`config.mk`:
```
export PLATFORM = ihp-sg13g2
export DESIGN_NAME = sw_debounce
export DESIGN_NICKNAME = d
export VERILOG_FILES = /design/src/rtl/sw_debounce.sv
export SDC_FILE = /design/constraint.sdc
export NUM_CORES = 1
export LEC_CHECK = 0
export ABC_AREA = 1
export BUFFER_PORTS_ARGS = -buffer_cell sg13g2_buf_2
export CORE_ASPECT_RATIO = 0.9
export CORE_MARGIN = 20
export CORE_UTILIZATION = 45
export CTS_CLUSTER_DIAMETER = 60
export DETAILED_ROUTE_END_ITERATION = 10
export GPL_TIMING_DRIVEN = 0
export PLACE_DENSITY_LB_ADDON = 0.25
export SLEW_MARGIN = 20
export SYNTH_ARGS = -nofsm -noshare
export SYNTH_HDL_FRONTEND = slang
export SYNTH_SLANG_ARGS = --single-unit
```
`constraint.sdc`:
```
create_clock -name clk_in -period 1.53 [get_ports clk_in]
set_clock_uncertainty 0.05 [all_clocks]
set_input_delay 0.0765 -clock clk_in [delete_from_list [all_inputs] [get_ports clk_in]]
set_output_delay 0.0765 -clock clk_in [all_outputs]
set_load 0.02 [all_outputs]
```
`src/rtl/sw_debounce.sv`:
```
// sw_debounce: 4-channel switch debouncer with synchronizer, sample
// prescaler, per-channel stability qualification and edge/toggle outputs.
module sw_debounce #(
    parameter int CLK_HZ     = 5_000_000,
    parameter int SAMPLE_HZ  = 1_000,
    parameter int STABLE_CNT = 10
) (
    input  logic       clk_in,
    input  logic       rst,
    input  logic [3:0] sw,
    output logic [3:0] sw_db,
    output logic [3:0] sw_rise,
    output logic [3:0] sw_fall,
    output logic [3:0] sw_toggle,
    output logic       tick
);

    localparam int NCH = 4;
    localparam int DIV = CLK_HZ / SAMPLE_HZ;
    localparam int PW  = (DIV > 1) ? $clog2(DIV) : 1;
    localparam int SW_ = $clog2(STABLE_CNT + 1);
    localparam int SCW = (SW_ > 0) ? SW_ : 1;

    localparam logic [PW-1:0]  PRE_LAST  = PW'(DIV - 1);
    localparam logic [SCW-1:0] STAB_LAST = SCW'(STABLE_CNT - 1);

    logic [3:0]     sync_q1;
    logic [3:0]     sync;
    logic [PW-1:0]  pre_cnt;
    logic [SCW-1:0] stab_cnt [NCH];
    logic [3:0]     diff;
    logic [3:0]     qual;

    // Two-flop synchronizer; only the second stage feeds the logic
    always_ff @(posedge clk_in or posedge rst) begin
        if (rst) begin
            sync_q1 <= '0;
            sync    <= '0;
        end else begin
            sync_q1 <= sw;
            sync    <= sync_q1;
        end
    end

    // Sample prescaler counting 0..DIV-1 and wrapping
    always_ff @(posedge clk_in or posedge rst) begin
        if (rst) begin
            pre_cnt <= '0;
        end else if (pre_cnt == PRE_LAST) begin
            pre_cnt <= '0;
        end else begin
            pre_cnt <= pre_cnt + PW'(1);
        end
    end

    assign tick = (pre_cnt == PRE_LAST);

    // Per-channel qualification: a differing sample on the last count wins
    always_comb begin
        diff = sync ^ sw_db;
        qual = '0;
        for (int i = 0; i < NCH; i++) begin
            qual[i] = tick && diff[i] && (stab_cnt[i] == STAB_LAST);
        end
    end

    // Stability counters advance only on ticks; any agreeing sample clears
    always_ff @(posedge clk_in or posedge rst) begin
        if (rst) begin
            for (int i = 0; i < NCH; i++) begin
                stab_cnt[i] <= '0;
            end
        end else if (tick) begin
            for (int i = 0; i < NCH; i++) begin
                if (!diff[i] || qual[i]) begin
                    stab_cnt[i] <= '0;
                end else begin
                    stab_cnt[i] <= stab_cnt[i] + SCW'(1);
                end
            end
        end
    end

    // Debounced level, one-cycle edge pulses and rise-driven toggle
    always_ff @(posedge clk_in or posedge rst) begin
        if (rst) begin
            sw_db     <= '0;
            sw_rise   <= '0;
            sw_fall   <= '0;
            sw_toggle <= '0;
        end else begin
            sw_db     <= sw_db ^ qual;
            sw_rise   <= qual & sync;
            sw_fall   <= qual & ~sync;
            sw_toggle <= sw_toggle ^ (qual & sync);
        end
    end

endmodule

```
`ihp-sg13g2_excerpts/config.mk`:
```
# Excerpt of ihp-sg13g2/config.mk
# The design's config.mk overrides what is set with ?=.
export DONT_USE_CELLS += \
sg13g2_lgcp_1 \
sg13g2_sighold \
sg13g2_slgcp_1 \
sg13g2_dfrbp_2
export MIN_ROUTING_LAYER    ?= Metal2
export MAX_ROUTING_LAYER    ?= Metal5
```
`ihp-sg13g2_excerpts/tech.lef`:
```
# Excerpt of ihp-sg13g2/lef/sg13g2_tech.lef
LAYER Metal1
  TYPE ROUTING ;
  DIRECTION HORIZONTAL ;
  PITCH 0.42 ;
  WIDTH 0.16 ;
END Metal1
LAYER Metal2
  TYPE ROUTING ;
  DIRECTION VERTICAL ;
  PITCH 0.48 ;
  WIDTH 0.20 ;
END Metal2
LAYER Metal3
  TYPE ROUTING ;
  DIRECTION HORIZONTAL ;
  PITCH 0.42 ;
  WIDTH 0.20 ;
END Metal3
LAYER Metal4
  TYPE ROUTING ;
  DIRECTION VERTICAL ;
  PITCH 0.48 ;
  WIDTH 0.20 ;
END Metal4
LAYER Metal5
  TYPE ROUTING ;
  DIRECTION HORIZONTAL ;
  PITCH 0.42 ;
  WIDTH 0.20 ;
END Metal5
# Excerpt of ihp-sg13g2/lef/sg13g2_stdcell.lef
SITE CoreSite
  CLASS CORE ;
  SIZE 0.48 BY 3.78 ;
END CoreSite
```
`ihp-sg13g2_excerpts/setRC.tcl`:
```
# Excerpt of ihp-sg13g2/setRC.tcl
# Resistance in kohm and capacitance in pF, per um of wire. Final timing uses extracted values instead.
set_layer_rc -layer Metal2 -resistance 2.53519E-03 -capacitance 1.69121E-04
set_layer_rc -layer Metal3 -resistance 1.54329E-03 -capacitance 1.82832E-04
set_layer_rc -layer Metal4 -resistance 6.31424E-04 -capacitance 1.66454E-04
set_layer_rc -layer Metal5 -resistance 6.84051E-04 -capacitance 8.57431E-05
set_wire_rc -signal -resistance 2.07259E-03 -capacitance 1.73072E-04
set_wire_rc -clock -resistance 2.48603E-03 -capacitance 1.44812E-04
```
`ihp-sg13g2_excerpts/cells.lib`:
```
/* An excerpt, not the whole library; the values are those that the flow read. Cells: for some kinds
   of gate, the type with the most instances after synthesis of the first run. It also covers part
   of the worst setup path after layout of the first run. Some of that path's arcs have their delay
   table, with only the index points near the path's slews and loads. Further tables are examples,
   with their first few index points only. Everything else is left out. */
/* ihp-sg13g2/lib/sg13g2_stdcell_typ_1p20V_25C.lib */
library (sg13g2_stdcell_typ_1p20V_25C) {
  delay_model : table_lookup;
  capacitive_load_unit (1,pf);
  leakage_power_unit : "1pW";
  time_unit : "1ns";
  voltage_unit : "1V";
  input_threshold_pct_fall : 50;
  input_threshold_pct_rise : 50;
  nom_temperature : 25;
  nom_voltage : 1.2;
  output_threshold_pct_fall : 50;
  output_threshold_pct_rise : 50;
  slew_lower_threshold_pct_fall : 20;
  slew_lower_threshold_pct_rise : 20;
  slew_upper_threshold_pct_fall : 80;
  slew_upper_threshold_pct_rise : 80;
  operating_conditions (sg13g2_stdcell_typ_1p20V_25C) {
    process : 1;
    temperature : 25;
    voltage : 1.2;
  }
  lu_table_template (TIMING_DELAY_7x7ds1) {
    variable_1 : input_net_transition;
    variable_2 : total_output_net_capacitance;
  }
  power_lut_template (passive_POWER_7x1ds1) {
    variable_1 : input_transition_time;
  }
  cell (sg13g2_buf_4) {
    area : 14.5152;
    pin (X) {
      direction : "output";
      function : "A";
      max_capacitance : 1.2;
      timing () {
        related_pin : "A";
        timing_sense : positive_unate;
        timing_type : combinational;
        cell_rise (TIMING_DELAY_7x7ds1) {
          index_1 ("0.0186, 0.0966");
          index_2 ("0.001, 0.0936");
          values ( \
            "0.0708627, 0.146472", \
            "0.112562, 0.189354" \
          );
        }
      }
    }
    pin (A) {
      direction : "input";
      capacitance : 0.00370215;
    }
  }
  cell (sg13g2_buf_8) {
    area : 23.5872;
    pin (X) {
      direction : "output";
      function : "A";
      max_capacitance : 2.4;
      timing () {
        related_pin : "A";
        timing_sense : positive_unate;
        timing_type : combinational;
        cell_rise (TIMING_DELAY_7x7ds1) {
          index_1 ("0.0186, 0.0966, 0.174");
          index_2 ("0.001, 0.1872, 0.312");
          values ( \
            "0.0558704, 0.128711, 0.172578", \
            "0.0936785, 0.167695, 0.211413", \
            "0.118276, 0.194256, 0.23788" \
          );
        }
      }
    }
    pin (A) {
      direction : "input";
      capacitance : 0.00856578;
    }
  }
  cell (sg13g2_dfrbpq_1) {
    area : 48.9888;
    cell_leakage_power : 510.516;
    pin (Q) {
      direction : "output";
      function : "IQ";
      max_capacitance : 0.3;
      timing () {
        related_pin : "CLK";
        timing_sense : non_unate;
        timing_type : rising_edge;
        cell_fall (TIMING_DELAY_7x7ds1) {
          index_1 ("0.0186, 0.0966");
          index_2 ("0.001, 0.0234");
          values ( \
            "0.154285, 0.209118", \
            "0.191894, 0.246853" \
          );
        }
      }
    }
    pin (CLK) {
      direction : "input";
      capacitance : 0.00276968;
      internal_power () {
        rise_power (passive_POWER_7x1ds1) {
          index_1 ("0.0186, 0.0966");
          values ( \
            "0.0110468, 0.0106605" \
          );
        }
      }
    }
    pin (D) {
      direction : "input";
      capacitance : 0.00141962;
    }
    pin (RESET_B) {
      direction : "input";
      capacitance : 0.00508666;
    }
    ff (IQ,IQN) {
      clear : "RESET_B'";
      clocked_on : "CLK";
      next_state : "D";
    }
  }
  cell (sg13g2_inv_1) {
    area : 5.4432;
    cell_leakage_power : 63.0032;
    pin (Y) {
      direction : "output";
      function : "!(A)";
      max_capacitance : 0.3;
    }
    pin (A) {
      direction : "input";
      capacitance : 0.00286745;
    }
  }
  cell (sg13g2_inv_2) {
    area : 7.2576;
    pin (Y) {
      direction : "output";
      function : "!(A)";
      max_capacitance : 0.6;
      timing () {
        related_pin : "A";
        timing_sense : negative_unate;
        timing_type : combinational;
        cell_rise (TIMING_DELAY_7x7ds1) {
          index_1 ("0.0186, 0.0966");
          index_2 ("0.001, 0.0468, 0.078");
          values ( \
            "0.0178818, 0.0843021, 0.127549", \
            "0.0336635, 0.126716, 0.171697" \
          );
        }
      }
    }
    pin (A) {
      direction : "input";
      capacitance : 0.00567488;
    }
  }
  cell (sg13g2_nand2_1) {
    area : 7.2576;
    cell_leakage_power : 81.2456;
    pin (Y) {
      direction : "output";
      function : "!(A*B)";
      max_capacitance : 0.3;
    }
    pin (A) {
      direction : "input";
      capacitance : 0.00288593;
    }
    pin (B) {
      direction : "input";
      capacitance : 0.00297812;
    }
  }
  cell (sg13g2_nand2b_1) {
    area : 9.072;
    pin (Y) {
      direction : "output";
      function : "!(!A_N*B)";
      max_capacitance : 0.3;
      timing () {
        related_pin : "B";
        timing_sense : negative_unate;
        timing_type : combinational;
        cell_fall (TIMING_DELAY_7x7ds1) {
          index_1 ("0.0966, 0.174");
          index_2 ("0.001, 0.0234, 0.039");
          values ( \
            "0.0611691, 0.167966, 0.232847", \
            "0.0754259, 0.198831, 0.266945" \
          );
        }
      }
    }
    pin (A_N) {
      direction : "input";
      capacitance : 0.00224218;
    }
    pin (B) {
      direction : "input";
      capacitance : 0.00302537;
    }
  }
  cell (sg13g2_nor2_1) {
    area : 7.2576;
    cell_leakage_power : 82.9235;
    pin (Y) {
      direction : "output";
      function : "!(A+B)";
      max_capacitance : 0.3;
    }
    pin (A) {
      direction : "input";
      capacitance : 0.00304068;
    }
    pin (B) {
      direction : "input";
      capacitance : 0.00291906;
    }
  }
  cell (sg13g2_nor4_2) {
    area : 21.7728;
    pin (Y) {
      direction : "output";
      function : "!(A+B+C+D)";
      max_capacitance : 0.6;
      timing () {
        related_pin : "C";
        timing_sense : negative_unate;
        timing_type : combinational;
        cell_rise (TIMING_DELAY_7x7ds1) {
          index_1 ("0.0186, 0.0966");
          index_2 ("0.001, 0.0468, 0.078");
          values ( \
            "0.0914896, 0.366506, 0.550948", \
            "0.115165, 0.392629, 0.577629" \
          );
        }
      }
    }
    pin (A) {
      direction : "input";
      capacitance : 0.00575888;
    }
    pin (B) {
      direction : "input";
      capacitance : 0.00571716;
    }
    pin (C) {
      direction : "input";
      capacitance : 0.00567206;
    }
    pin (D) {
      direction : "input";
      capacitance : 0.00553397;
    }
  }
  cell (sg13g2_o21ai_1) {
    area : 9.072;
    cell_leakage_power : 126.64;
    pin (Y) {
      direction : "output";
      function : "!((A1+A2)*B1)";
      max_capacitance : 0.3;
    }
    pin (A1) {
      direction : "input";
      capacitance : 0.00337155;
    }
    pin (A2) {
      direction : "input";
      capacitance : 0.0033406;
    }
    pin (B1) {
      direction : "input";
      capacitance : 0.00320963;
    }
  }
}
```
Use of the excerpt's cells after synthesis of the first run.
Instances and area: dfrbpq_1 (count 53, area of all instances 2596.4 um2); inv_1 (count 27, area of all instances 147.0 um2); nor2_1 (count 17, area of all instances 123.4 um2); nand2_1 (count 14, area of all instances 101.6 um2); o21ai_1 (count 12, area of all instances 108.9 um2); nand2b_1 (count 3, area of all instances 27.2 um2); buf_8 (count 1, area of all instances 23.6 um2); nor4_2 (count 1, area of all instances 21.8 um2); inv_2 (count 1, area of all instances 7.3 um2); other types (16) (count 82, area of all instances 898.1 um2); all cells (count 211, area of all instances 4055.2 um2).

Cell delays on the worst setup path of the routed design of the first run. Extracted parasitics: loads include the wires, and delays are computed at the effective capacitance, not at the whole load.

Path type: register to output. Clock arrival at the launching flip-flop: 0.2335 ns.

Arcs: dfrbpq_1 (arc CLK to Q, transitions rise to fall, input wire delay 0.0000 ns, input transition 0.0481 ns, output load 0.0060 pF, arc delay 0.1808 ns, output arrival 0.4143 ns); inv_1 (arc A to Y, transitions fall to rise, input wire delay 0.0001 ns, input transition 0.0279 ns, output load 0.0268 pF, arc delay 0.0993 ns, output arrival 0.5136 ns); nand2b_1 (arc B to Y, transitions rise to fall, input wire delay 0.0004 ns, input transition 0.1137 ns, output load 0.0069 pF, arc delay 0.0936 ns, output arrival 0.6077 ns); nor4_2 (arc C to Y, transitions fall to rise, input wire delay 0.0001 ns, input transition 0.0610 ns, output load 0.0074 pF, arc delay 0.1428 ns, output arrival 0.7506 ns); nand2_2 (arc A to Y, transitions rise to fall, input wire delay 0.0000 ns, input transition 0.1240 ns, output load 0.0138 pF, arc delay 0.0891 ns, output arrival 0.8397 ns); buf_8 (arc A to X, transitions fall to fall, input wire delay 0.0002 ns, input transition 0.0674 ns, output load 0.0568 pF, arc delay 0.1059 ns, output arrival 0.9458 ns); inv_2 (arc A to Y, transitions fall to rise, input wire delay 0.0004 ns, input transition 0.0367 ns, output load 0.0228 pF, arc delay 0.0560 ns, output arrival 1.0022 ns); buf_4 (arc A to X, transitions rise to rise, input wire delay 0.0001 ns, input transition 0.0548 ns, output load 0.0280 pF, arc delay 0.1123 ns, output arrival 1.1147 ns); buf_8 (arc A to X, transitions rise to rise, input wire delay 0.0003 ns, input transition 0.0444 ns, output load 0.0582 pF, arc delay 0.0904 ns, output arrival 1.2054 ns); buf_8 (arc A to X, transitions rise to rise, input wire delay 0.0010 ns, input transition 0.0415 ns, output load 0.0223 pF, arc delay 0.0752 ns, output arrival 1.2816 ns).

Arrival time: 1.2820 ns. Required time: 1.4035 ns. Setup slack: 0.1215 ns.

==> out/qor.txt, run 1 <==
Area occupied by multi-input gates: 1290 um2
Worst setup path startpoint: pre_cnt[3]
First-pass GRT wire length: 9450 um
Worst-Skew Late Latency: 0.24 ns
DR WL Metal4: 68 um
Die area: 18200 um2
Leak: 0.270 uW
Maxcap violations: 0
Starting density of the core: 46.7%
Max VDD drop: 3010 uV
RSZ-0062 raised after global routing: no
ANT nets after route: 0
CP most frequent cell: buf_8
Initial antenna violation count: 0
Router iterations before antenna repair: 4
Final setup fails: 0
Buffers on Ports: 22
Area growth from synthesis to final layout: 17.1%
Simple-gate share of the synthesized area: 20.3%
Pwr Density: 507 nW/um2
Per-cell routed wire length: 20.8 um
Mux cell area share after synthesis: 0%
Layout cell share with drive strength beyond 1: 19.6%
Final Max Tran Viols: 0
Die span in y: 130 um
DP HPWL: 4260 um
Core ar.: 8680 um2
Register area: 2600 um2
R2r startpoint: pre_cnt[0]
DRT Metal2 WL: 3220 um
Die X: 140 um
Req. time, crit path: 1.40 ns
Worst-path cell chain: inv_1 > nand2b_1 > nor4_2 > nand2_2 > buf_8 > inv_2 > buf_4 > buf_8 > buf_8
Synthesized flop and latch total: 53
Total Nets Final: 281
Status: complete, no violations
Clock Tree Root: buf_4
Total Routing Usage GR: 4.66%
CTS tree: built
Finished Layout Cells: 276
Synthesized area: 4060 um2
Max Buffers Root-to-Sink: 2
Max-fanout violation count: 0
ANT cells: 0
Num rows: 23
Worst setup EP type: primary output
Netlist cell types: 25
Worst slew margin: 90.6%
Setup Crit Path Kind: flop to primary output
Peak Freq: 710 MHz
# IOs: 23
TAP cells: 0
Post-DR vias/cell: 5.61
Slowest cell on crit path: dfrbpq_1
Top cells by area, synth: dfrbpq_1, inv_1, xnor2_1, nor2_1, nor3_1
Routed WL: 5730 um
Largest stage delay on the critical path: 0.18 ns
DRC viols: 0
Largest net degree at the start of global routing: 9
Worst-path clk slew: 0.05 ns
H-tree levels: 3
Vias: 1547
DR WL Metal3: 2430 um
DRT iter0 DRCs: 58
Class of the worst hold path: flop to flop
Vias in the first global route: 1561
Mean area per synthesized cell: 19.2 um2
Fillers: 469
Hold_ws: 0.147 ns
Largest family of logic cells by synthesized area: simple AND/OR/NAND/NOR gates
Crit path max fanout: 8
Hold_sp: sync_q1[2]
Final worst path period share: 92.1%
GP Congestion: 0.465
Final Hold Fails: 0
Yosys warning count: 1
Compound-Gate Fraction of Synth Area: 4.47%
Worst Tran Pin Value: 0.235 ns
Placed cells: 247
Min Tclk post-route: 1.41 ns
Overflow after GRT: 0
Setup_tns: 0 ns
Synthesized net count: 217
Total clock sinks: 53
Area leader, netlist: dfrbpq_1
CTS Buf Count: 9
Cells after Synth: 211
Xor/xnor share of the synthesized area: 6.44%
Post-synth top area share: 64.0%
Fraction of the yosys area taken by sequential cells: 64.0%
CP Launch Type: flop
Worst path arrival time: 1.28 ns
synth_stat cells, drive strengths merged:
master,n
nor3,16
inv,28
and3,2
nand3,11
nand2b,4
nor2,21
nor2b,10
nand2,15
buf,3
o21ai,12
xnor2,10
nand4,6
xor2,8
and2,1
a21oi,8
nor4,3
dfrbpq,53
final timing paths:
check | slack (ns) | cells past startpoint | to
max | 0.12 | 9 | tick
min | 0.15 | 0 | sync[2]
max reg2reg | 0.12 | 13 | pre_cnt[6]
min reg2reg | 0.15 | 0 | sync[2]
max in group asynchronous | 1.01 | 4 | pre_cnt[12]
min in group asynchronous | 0.27 | 4 | sw_fall[1]
sequential cells by signal (all words and copies together), names as in the netlist:
signal and cells:
pre_cnt 13, sw_fall 4, stab_cnt 16, sync 4, sw_rise 4, sync_q1 4, sw_db 4, sw_toggle 4
per-layer routing:
layer	up-vias	track usage [%]	share of wire, %
Metal2	661	11.6	56
Metal5	-	0	0.26
Metal4	3	0	1.2
Metal3	23	7.51	42
Metal1	860	-	-
critical path: cells and delay by family, from the launching register on:
| family | cells | cell delay, ns |
|---|---|---|
| buffers and inverters | 6 | 0.55 |
| flip-flops | 1 | 0.18 |
| AND/OR/NAND/NOR | 3 | 0.32 |
logic make-up after synthesis:
kind of cell / after synthesis
AND/OR/NAND/NOR: 89
buffers and inverters: 31
AO/OA/AOI/OAI: 20
flip-flops: 53
XOR/XNOR: 18
cell usage in the layout, fill, tap and decap left out, drive strengths merged, types with 6 or more instances in the layout:
cell and count:
o21ai 12, buf 61, dfrbpq 53, nor2 21
nand2 15, xnor2 10, inv 31, nor3 16
nor2b 10, nand3 11, xor2 8, a21oi 8
nand4 6
power by group:
part,internal (uW),switching [uW]
combinational,16.2,25.0
clock,222,279
sequential,1860,3.05
through the flow:
stage | power [uW] | cell area, um2 | utilization [%] | setup slack (ns)
3_5_place_dp | 1920 | 4360 | 50.2 | -0.0988
5_1_grt | 2470 | 4750 | 54.7 | 0.00788
2_1_floorplan | 1910 | 4060 | - | 0.268
6_report | 2410 | 4750 | 54.7 | 0.122
4_1_cts | 2430 | 4660 | 53.7 | 0.0162
3_3_place_gp | 1920 | 4250 | 49.0 | -0.108
final cells by class:
cell class / count / area share [%]
multi-input combinational: 127 / 27.2
timing repair buffer: 53 / 10.7
clock buffer: 9 / 2.75
clock inverter: 3 / 0.344
buffer: 3 / 0.955
inverter: 28 / 3.25
sequential: 53 / 54.8
what timing repair did:
action / 4_1_cts / 5_1_grt
setup buffers: 11 / 3
hold buffers: 4 / 0
pin swaps: 1 / 3
hold endpoints to repair: 4 / 0
endpoints found under the setup margin: 12 / 6
gates resized for setup: 4 / 12
No activity file was read; power rests on OpenSTA's default activity.
==> inputs of run 2 (changes only) <==
--- a/config.mk
+++ b/config.mk
@@ -10,6 +10,7 @@
 export CORE_ASPECT_RATIO = 0.9
 export CORE_MARGIN = 20
 export CORE_UTILIZATION = 45
+export CTS_BUF_LIST = sg13g2_buf_2 sg13g2_buf_4 sg13g2_buf_8
 export CTS_CLUSTER_DIAMETER = 60
 export DETAILED_ROUTE_END_ITERATION = 10
 export GPL_TIMING_DRIVEN = 0
==> constraint.sdc (replaced) <==
create_clock -name clk_in -period 1.5 [get_ports clk_in]
set_clock_uncertainty 0.05 [all_clocks]
set_input_delay 0.075 -clock clk_in [delete_from_list [all_inputs] [get_ports clk_in]]
set_output_delay 0.075 -clock clk_in [all_outputs]
set_load 0.02 [all_outputs]
==> out/qor.txt, run 2 (same netlist as run 1, synthesis figures left out) <==
Status: complete, no violations
Class of the worst hold path: flop to flop
Initial antenna violation count: 0
ANT nets after route: 0
Most flops, register: stab_cnt
Crit path max fanout: 5
Worst-path cell chain: nand3_1 > buf_1 > nor4_2 > nand2_2 > buf_8 > buf_1 > nor3_2 > nand2b_2 > xnor2_1
Hold Crit Endpoint: sync[2]
GP Congestion: 0.465
Hold_sp: sync_q1[2]
Most frequent cells in the layout: dfrbpq_1, inv_1, buf_1
Peak Freq: 722 MHz
Total clock sinks: 53
Pre-CTS setup slack: -0.129 ns
Max reg flops: 16
RSZ-0062 raised after global routing: no
Leak: 0.270 uW
Placed cells: 247
CP bufs+invs: 3
Req. time, crit path: 1.56 ns
Max Buffers Root-to-Sink: 2
CTS Buf Count: 9
Core ar.: 8680 um2
Worst-case reg-to-reg path depth: 9
CTS tree: built
DRT Metal2 WL: 3140 um
Largest net degree at the start of global routing: 9
DR WL Metal4: 154 um
Switching power: 311 uW
# IOs: 23
Total Routing Usage GR: 4.66%
Flop pwr share: 77.5%
ANT cells: 0
Final setup fails: 0
Final setup margin: 0.115 ns
Setup_tns: 0 ns
Buffers on Ports: 22
Worst slew margin: 90.6%
Layout Utilization: 55.0%
Worst-Skew Late Latency: 0.23 ns
Slowest cell on crit path: dfrbpq_2
Sw Share: 12.7%
Tot Pwr: 2450 uW
Maxcap violations: 0
Layout cell share with drive strength beyond 1: 19.4%
Setup Crit Path Kind: flop to flop
Max VDD drop: 3060 uV
R2r startpoint: pre_cnt[0]
Largest stage delay on the critical path: 0.21 ns
Comb pwr share: 1.7%
Per-cell routed wire length: 20.6 um
Starting density of the core: 46.7%
Routed WL: 5720 um
Die span in y: 130 um
Reg2reg setup slack: 0.12 ns
Final worst path period share: 92.3%
Clock Tree Root: buf_4
Finished Layout Cells: 278
Int Power: 2140 uW
Critical path's top delay family: simple AND/OR/NAND/NOR gates
First-pass GRT wire length: 9470 um
Num rows: 23
Most common cell after layout, fill and taps aside: dfrbpq_1
DRT iter0 DRCs: 62
DR WL Metal3: 2430 um
Min Tclk post-route: 1.38 ns
Worst-path clk slew: 0.05 ns
Crit Reg-Reg Endpoint: sw_toggle[3]
Vias: 1560
Max-fanout violation count: 0
Final Hold Fails: 0
Post-DR vias/cell: 5.61
Hold path cells: 0
Pwr Density: 513 nW/um2
Overflow after GRT: 0
Area growth from synthesis to final layout: 17.8%
DRC viols: 0
Router iterations before antenna repair: 4
Vias in the first global route: 1564
TAP cells: 0
CP Launch Type: flop
CP most frequent cell: buf_1
H-tree levels: 3
Total Nets Final: 283
DP HPWL: 4260 um
Final Max Tran Viols: 0
Worst path arrival time: 1.45 ns
Worst Tran Pin Value: 0.236 ns
Die X: 140 um
Worst setup EP type: flop
Top flop regs: stab_cnt (16), pre_cnt (13)
Die area: 18200 um2
Clk pwr share: 20.8%
## run 2: final cells by class
type                       instances  area [um2]
buffer                             3        54.4
clock buffer                       9         131
clock inverter                     3        16.3
fill                             467        3900
inverter                          28         158
multi-input combinational        127        1290
sequential                        53        2600
timing repair buffer              55         524
## run 2: what timing repair did
item / in CTS / in global routing
endpoints found under the setup margin: 16 / 10
setup buffers: 11 / 6
gates resized for setup: 5 / 13
hold buffers: 4 / 0
pin swaps: 1 / 4
hold endpoints to repair: 4 / 0
## run 2: how the worst max path moves through the flow
stage	slack, ns	start	end	cells after the start
after global placement	-0.14	rst	sw_toggle[1]	2
final	0.12	pre_cnt[0]	sw_toggle[3]	9
after global routing	0.0002	pre_cnt[0]	sw_toggle[3]	9
after detailed placement	-0.13	pre_cnt[0]	stab_cnt[9]	9
after CTS	0.02	pre_cnt[3]	tick	9
after floorplan	0.24	rst	pre_cnt[0]	1
## run 2: layer usage
metal / global-route usage [%] / share of wire, %
Metal4: 0 / 2.7
Metal2: 11.6 / 55
Metal5: 0 / 0
Metal3: 7.53 / 42
## run 2: per-stage QoR
step           hold WS (ns)  cell area (um2)
2_1_floorplan        0.0572             4060
3_3_place_gp          0.116             4250
3_5_place_dp          0.116             4360
4_1_cts               0.148             4670
5_1_grt               0.152             4780
6_report              0.147             4780
## run 2: worst reg2reg max path, delay by kind of cell (launching register included)
kind | cells | stage delay, ns
and+or+nand+nor | 5 | 0.60
buffers and inverters | 3 | 0.32
DFF | 1 | 0.21
xor gates and xnor gates | 1 | 0.09
## run 2: power groups by stage
stage / registers (uW) / logic [uW] / clock network [uW]
detailed placement: 1920 / 36.5 / 0
floorplan: 1930 / 20.4 / 0
CTS: 1900 / 43.0 / 533
finish: 1900 / 42.4 / 509
global placement: 1930 / 29.7 / 0
global route: 1900 / 47.9 / 571
==> inputs of run 3 (changes only) <==
--- a/config.mk
+++ b/config.mk
@@ -15,6 +15,7 @@
 export DETAILED_ROUTE_END_ITERATION = 10
 export GPL_TIMING_DRIVEN = 0
 export PLACE_DENSITY_LB_ADDON = 0.25
+export SETUP_SLACK_MARGIN = 0.4
 export SLEW_MARGIN = 20
 export SYNTH_ARGS = -nofsm -noshare
 export SYNTH_HDL_FRONTEND = slang
==> out/qor.txt, run 3 (same netlist as run 1, synthesis figures left out) <==
Final setup margin: 0.132 ns
Pre-CTS setup slack: -0.0325 ns
Top flop regs: stab_cnt (16), pre_cnt (13)
Hold_ws: 0.150 ns
Worst slew margin: 91.0%
Setup Crit Path Kind: flop to primary output
Worst-case reg-to-reg path depth: 11
Total clock sinks: 53
First-pass GRT wire length: 9930 um
Worst-Skew Late Latency: 0.23 ns
H-tree levels: 3
Pwr Density: 487 nW/um2
TAP cells: 0
Peak Freq: 731 MHz
Most common cell after layout, fill and taps aside: dfrbpq_1
Max VDD drop: 5240 uV
Final worst path period share: 91.2%
Die area: 18200 um2
Most frequent cells in the layout: dfrbpq_1, buf_2, buf_1
Hold Crit Endpoint: sync[2]
Max reg flops: 16
Maxcap violations: 0
Starting density of the core: 46.7%
Leak: 0.258 uW
ANT cells: 0
R2r startpoint: pre_cnt[3]
DRC viols: 0
Area growth from synthesis to final layout: 27.2%
Per-cell routed wire length: 20.8 um
Routed WL: 6070 um
Req. time, crit path: 1.37 ns
Overflow after GRT: 0
Layout cell share with drive strength beyond 1: 28.4%
Status: complete, no violations
Die X: 140 um
CTS Buf Count: 9
Worst Tran Pin Value: 0.226 ns
Initial antenna violation count: 0
Clock Tree Root: buf_4
Worst-path clk slew: 0.05 ns
Total Routing Usage GR: 4.89%
Worst setup path startpoint: pre_cnt[3]
Total Nets Final: 293
Max Buffers Root-to-Sink: 2
Die span in y: 130 um
Vias in the first global route: 1607
Final setup fails: 0
Worst setup EP type: primary output
Worst path arrival time: 1.24 ns
Most flops, register: stab_cnt
CTS tree: built
Core ar.: 8680 um2
DP HPWL: 4150 um
Final Max Tran Viols: 0
Buffers on Ports: 22
DRT iter0 DRCs: 72
Largest net degree at the start of global routing: 9
Min Tclk post-route: 1.37 ns
Max-fanout violation count: 0
# IOs: 23
Num rows: 23
CP Launch Type: flop
Crit path max fanout: 8
Hold_sp: sync_q1[2]
Hold path cells: 0
Class of the worst hold path: flop to flop
Router iterations before antenna repair: 4
ANT nets after route: 0
GP Congestion: 0.475
Vias: 1595
Post-DR vias/cell: 5.46
Reg2reg setup slack: 0.14 ns
RSZ-0062 raised after global routing: yes
Crit Reg-Reg Endpoint: sw_db[3]
Final Hold Fails: 0
-- run 3: cell count changes in the layout (fill, tap and decap cells not counted), moves of 3 or more --
cell	before	now
nand2_1	14	8
nand2_2	1	7
nor3_2	4	8
nor3_1	12	8
nor2b_2	1	4
buf_2	22	29
buf_16	0	5
nor2b_1	9	6
-- run 3: metrics by stage --
step	utilization [%]	cell area, um2	std cells	total power [uW]	setup TNS (ns)
after floorplan	-	4070	211	1950	0
after global placement	49.1	4270	233	1960	0
after detailed placement	50.3	4370	247	1960	-0.0908
after CTS	58.9	5110	288	2540	0
after global routing	59.4	5160	292	2580	0
final	59.4	5160	292	2510	0
-- run 3: final cells by class --
type	instances	area [um2]
clock buffer	13	167
multi-input combinational	127	1360
fill	426	3520
inverter	28	169
clock inverter	3	16.3
sequential	53	2600
timing repair buffer	65	755
buffer	3	92.5
-- run 3: worst max-delay path by stage --
stage / end / slack [ns]
after global placement: stab_cnt[1] / 0.18
after global routing: tick / 0.04
after floorplan: stab_cnt[2] / 0.39
after CTS: sw_db[3] / 0.13
final: tick / 0.13
after detailed placement: stab_cnt[9] / -0.03
-- run 3: worst max-delay path: stages (launching register included) --
cell and delay (ns):
dfrbpq_1 0.19, inv_2 0.05, nand2b_1 0.07, nor4_2 0.14, nand2_2 0.10, buf_1 0.11
buf_8 0.10, inv_8 0.03, buf_8 0.07, buf_8 0.08, buf_8 0.07
-- run 3: routing by layer --
layer | wire (um) | part of all wire [%] | global-route usage (%)
Metal5 | 0 | 0 | 0
Metal4 | 45 | 0.74 | 0
Metal3 | 2570 | 42 | 7.57
Metal2 | 3460 | 57 | 12.6
-- run 3: where the power goes --
group	switching (uW)	total, uW	internal [uW]
Clock	291	569	278
Sequential	3.74	1900	1900
Combinational	26.5	44.3	17.7
Total	322	2510	2190
-- run 3: what timing repair did --
| item | 4_1_cts | 5_1_grt |
|---|---|---|
| pin swaps | 11 | 8 |
| hold endpoints to repair | 4 | 0 |
| resized for setup | 41 | 5 |
| setup buffers | 21 | 4 |
| hold buffers | 4 | 0 |
| endpoints found under the setup margin | 39 | 40 |
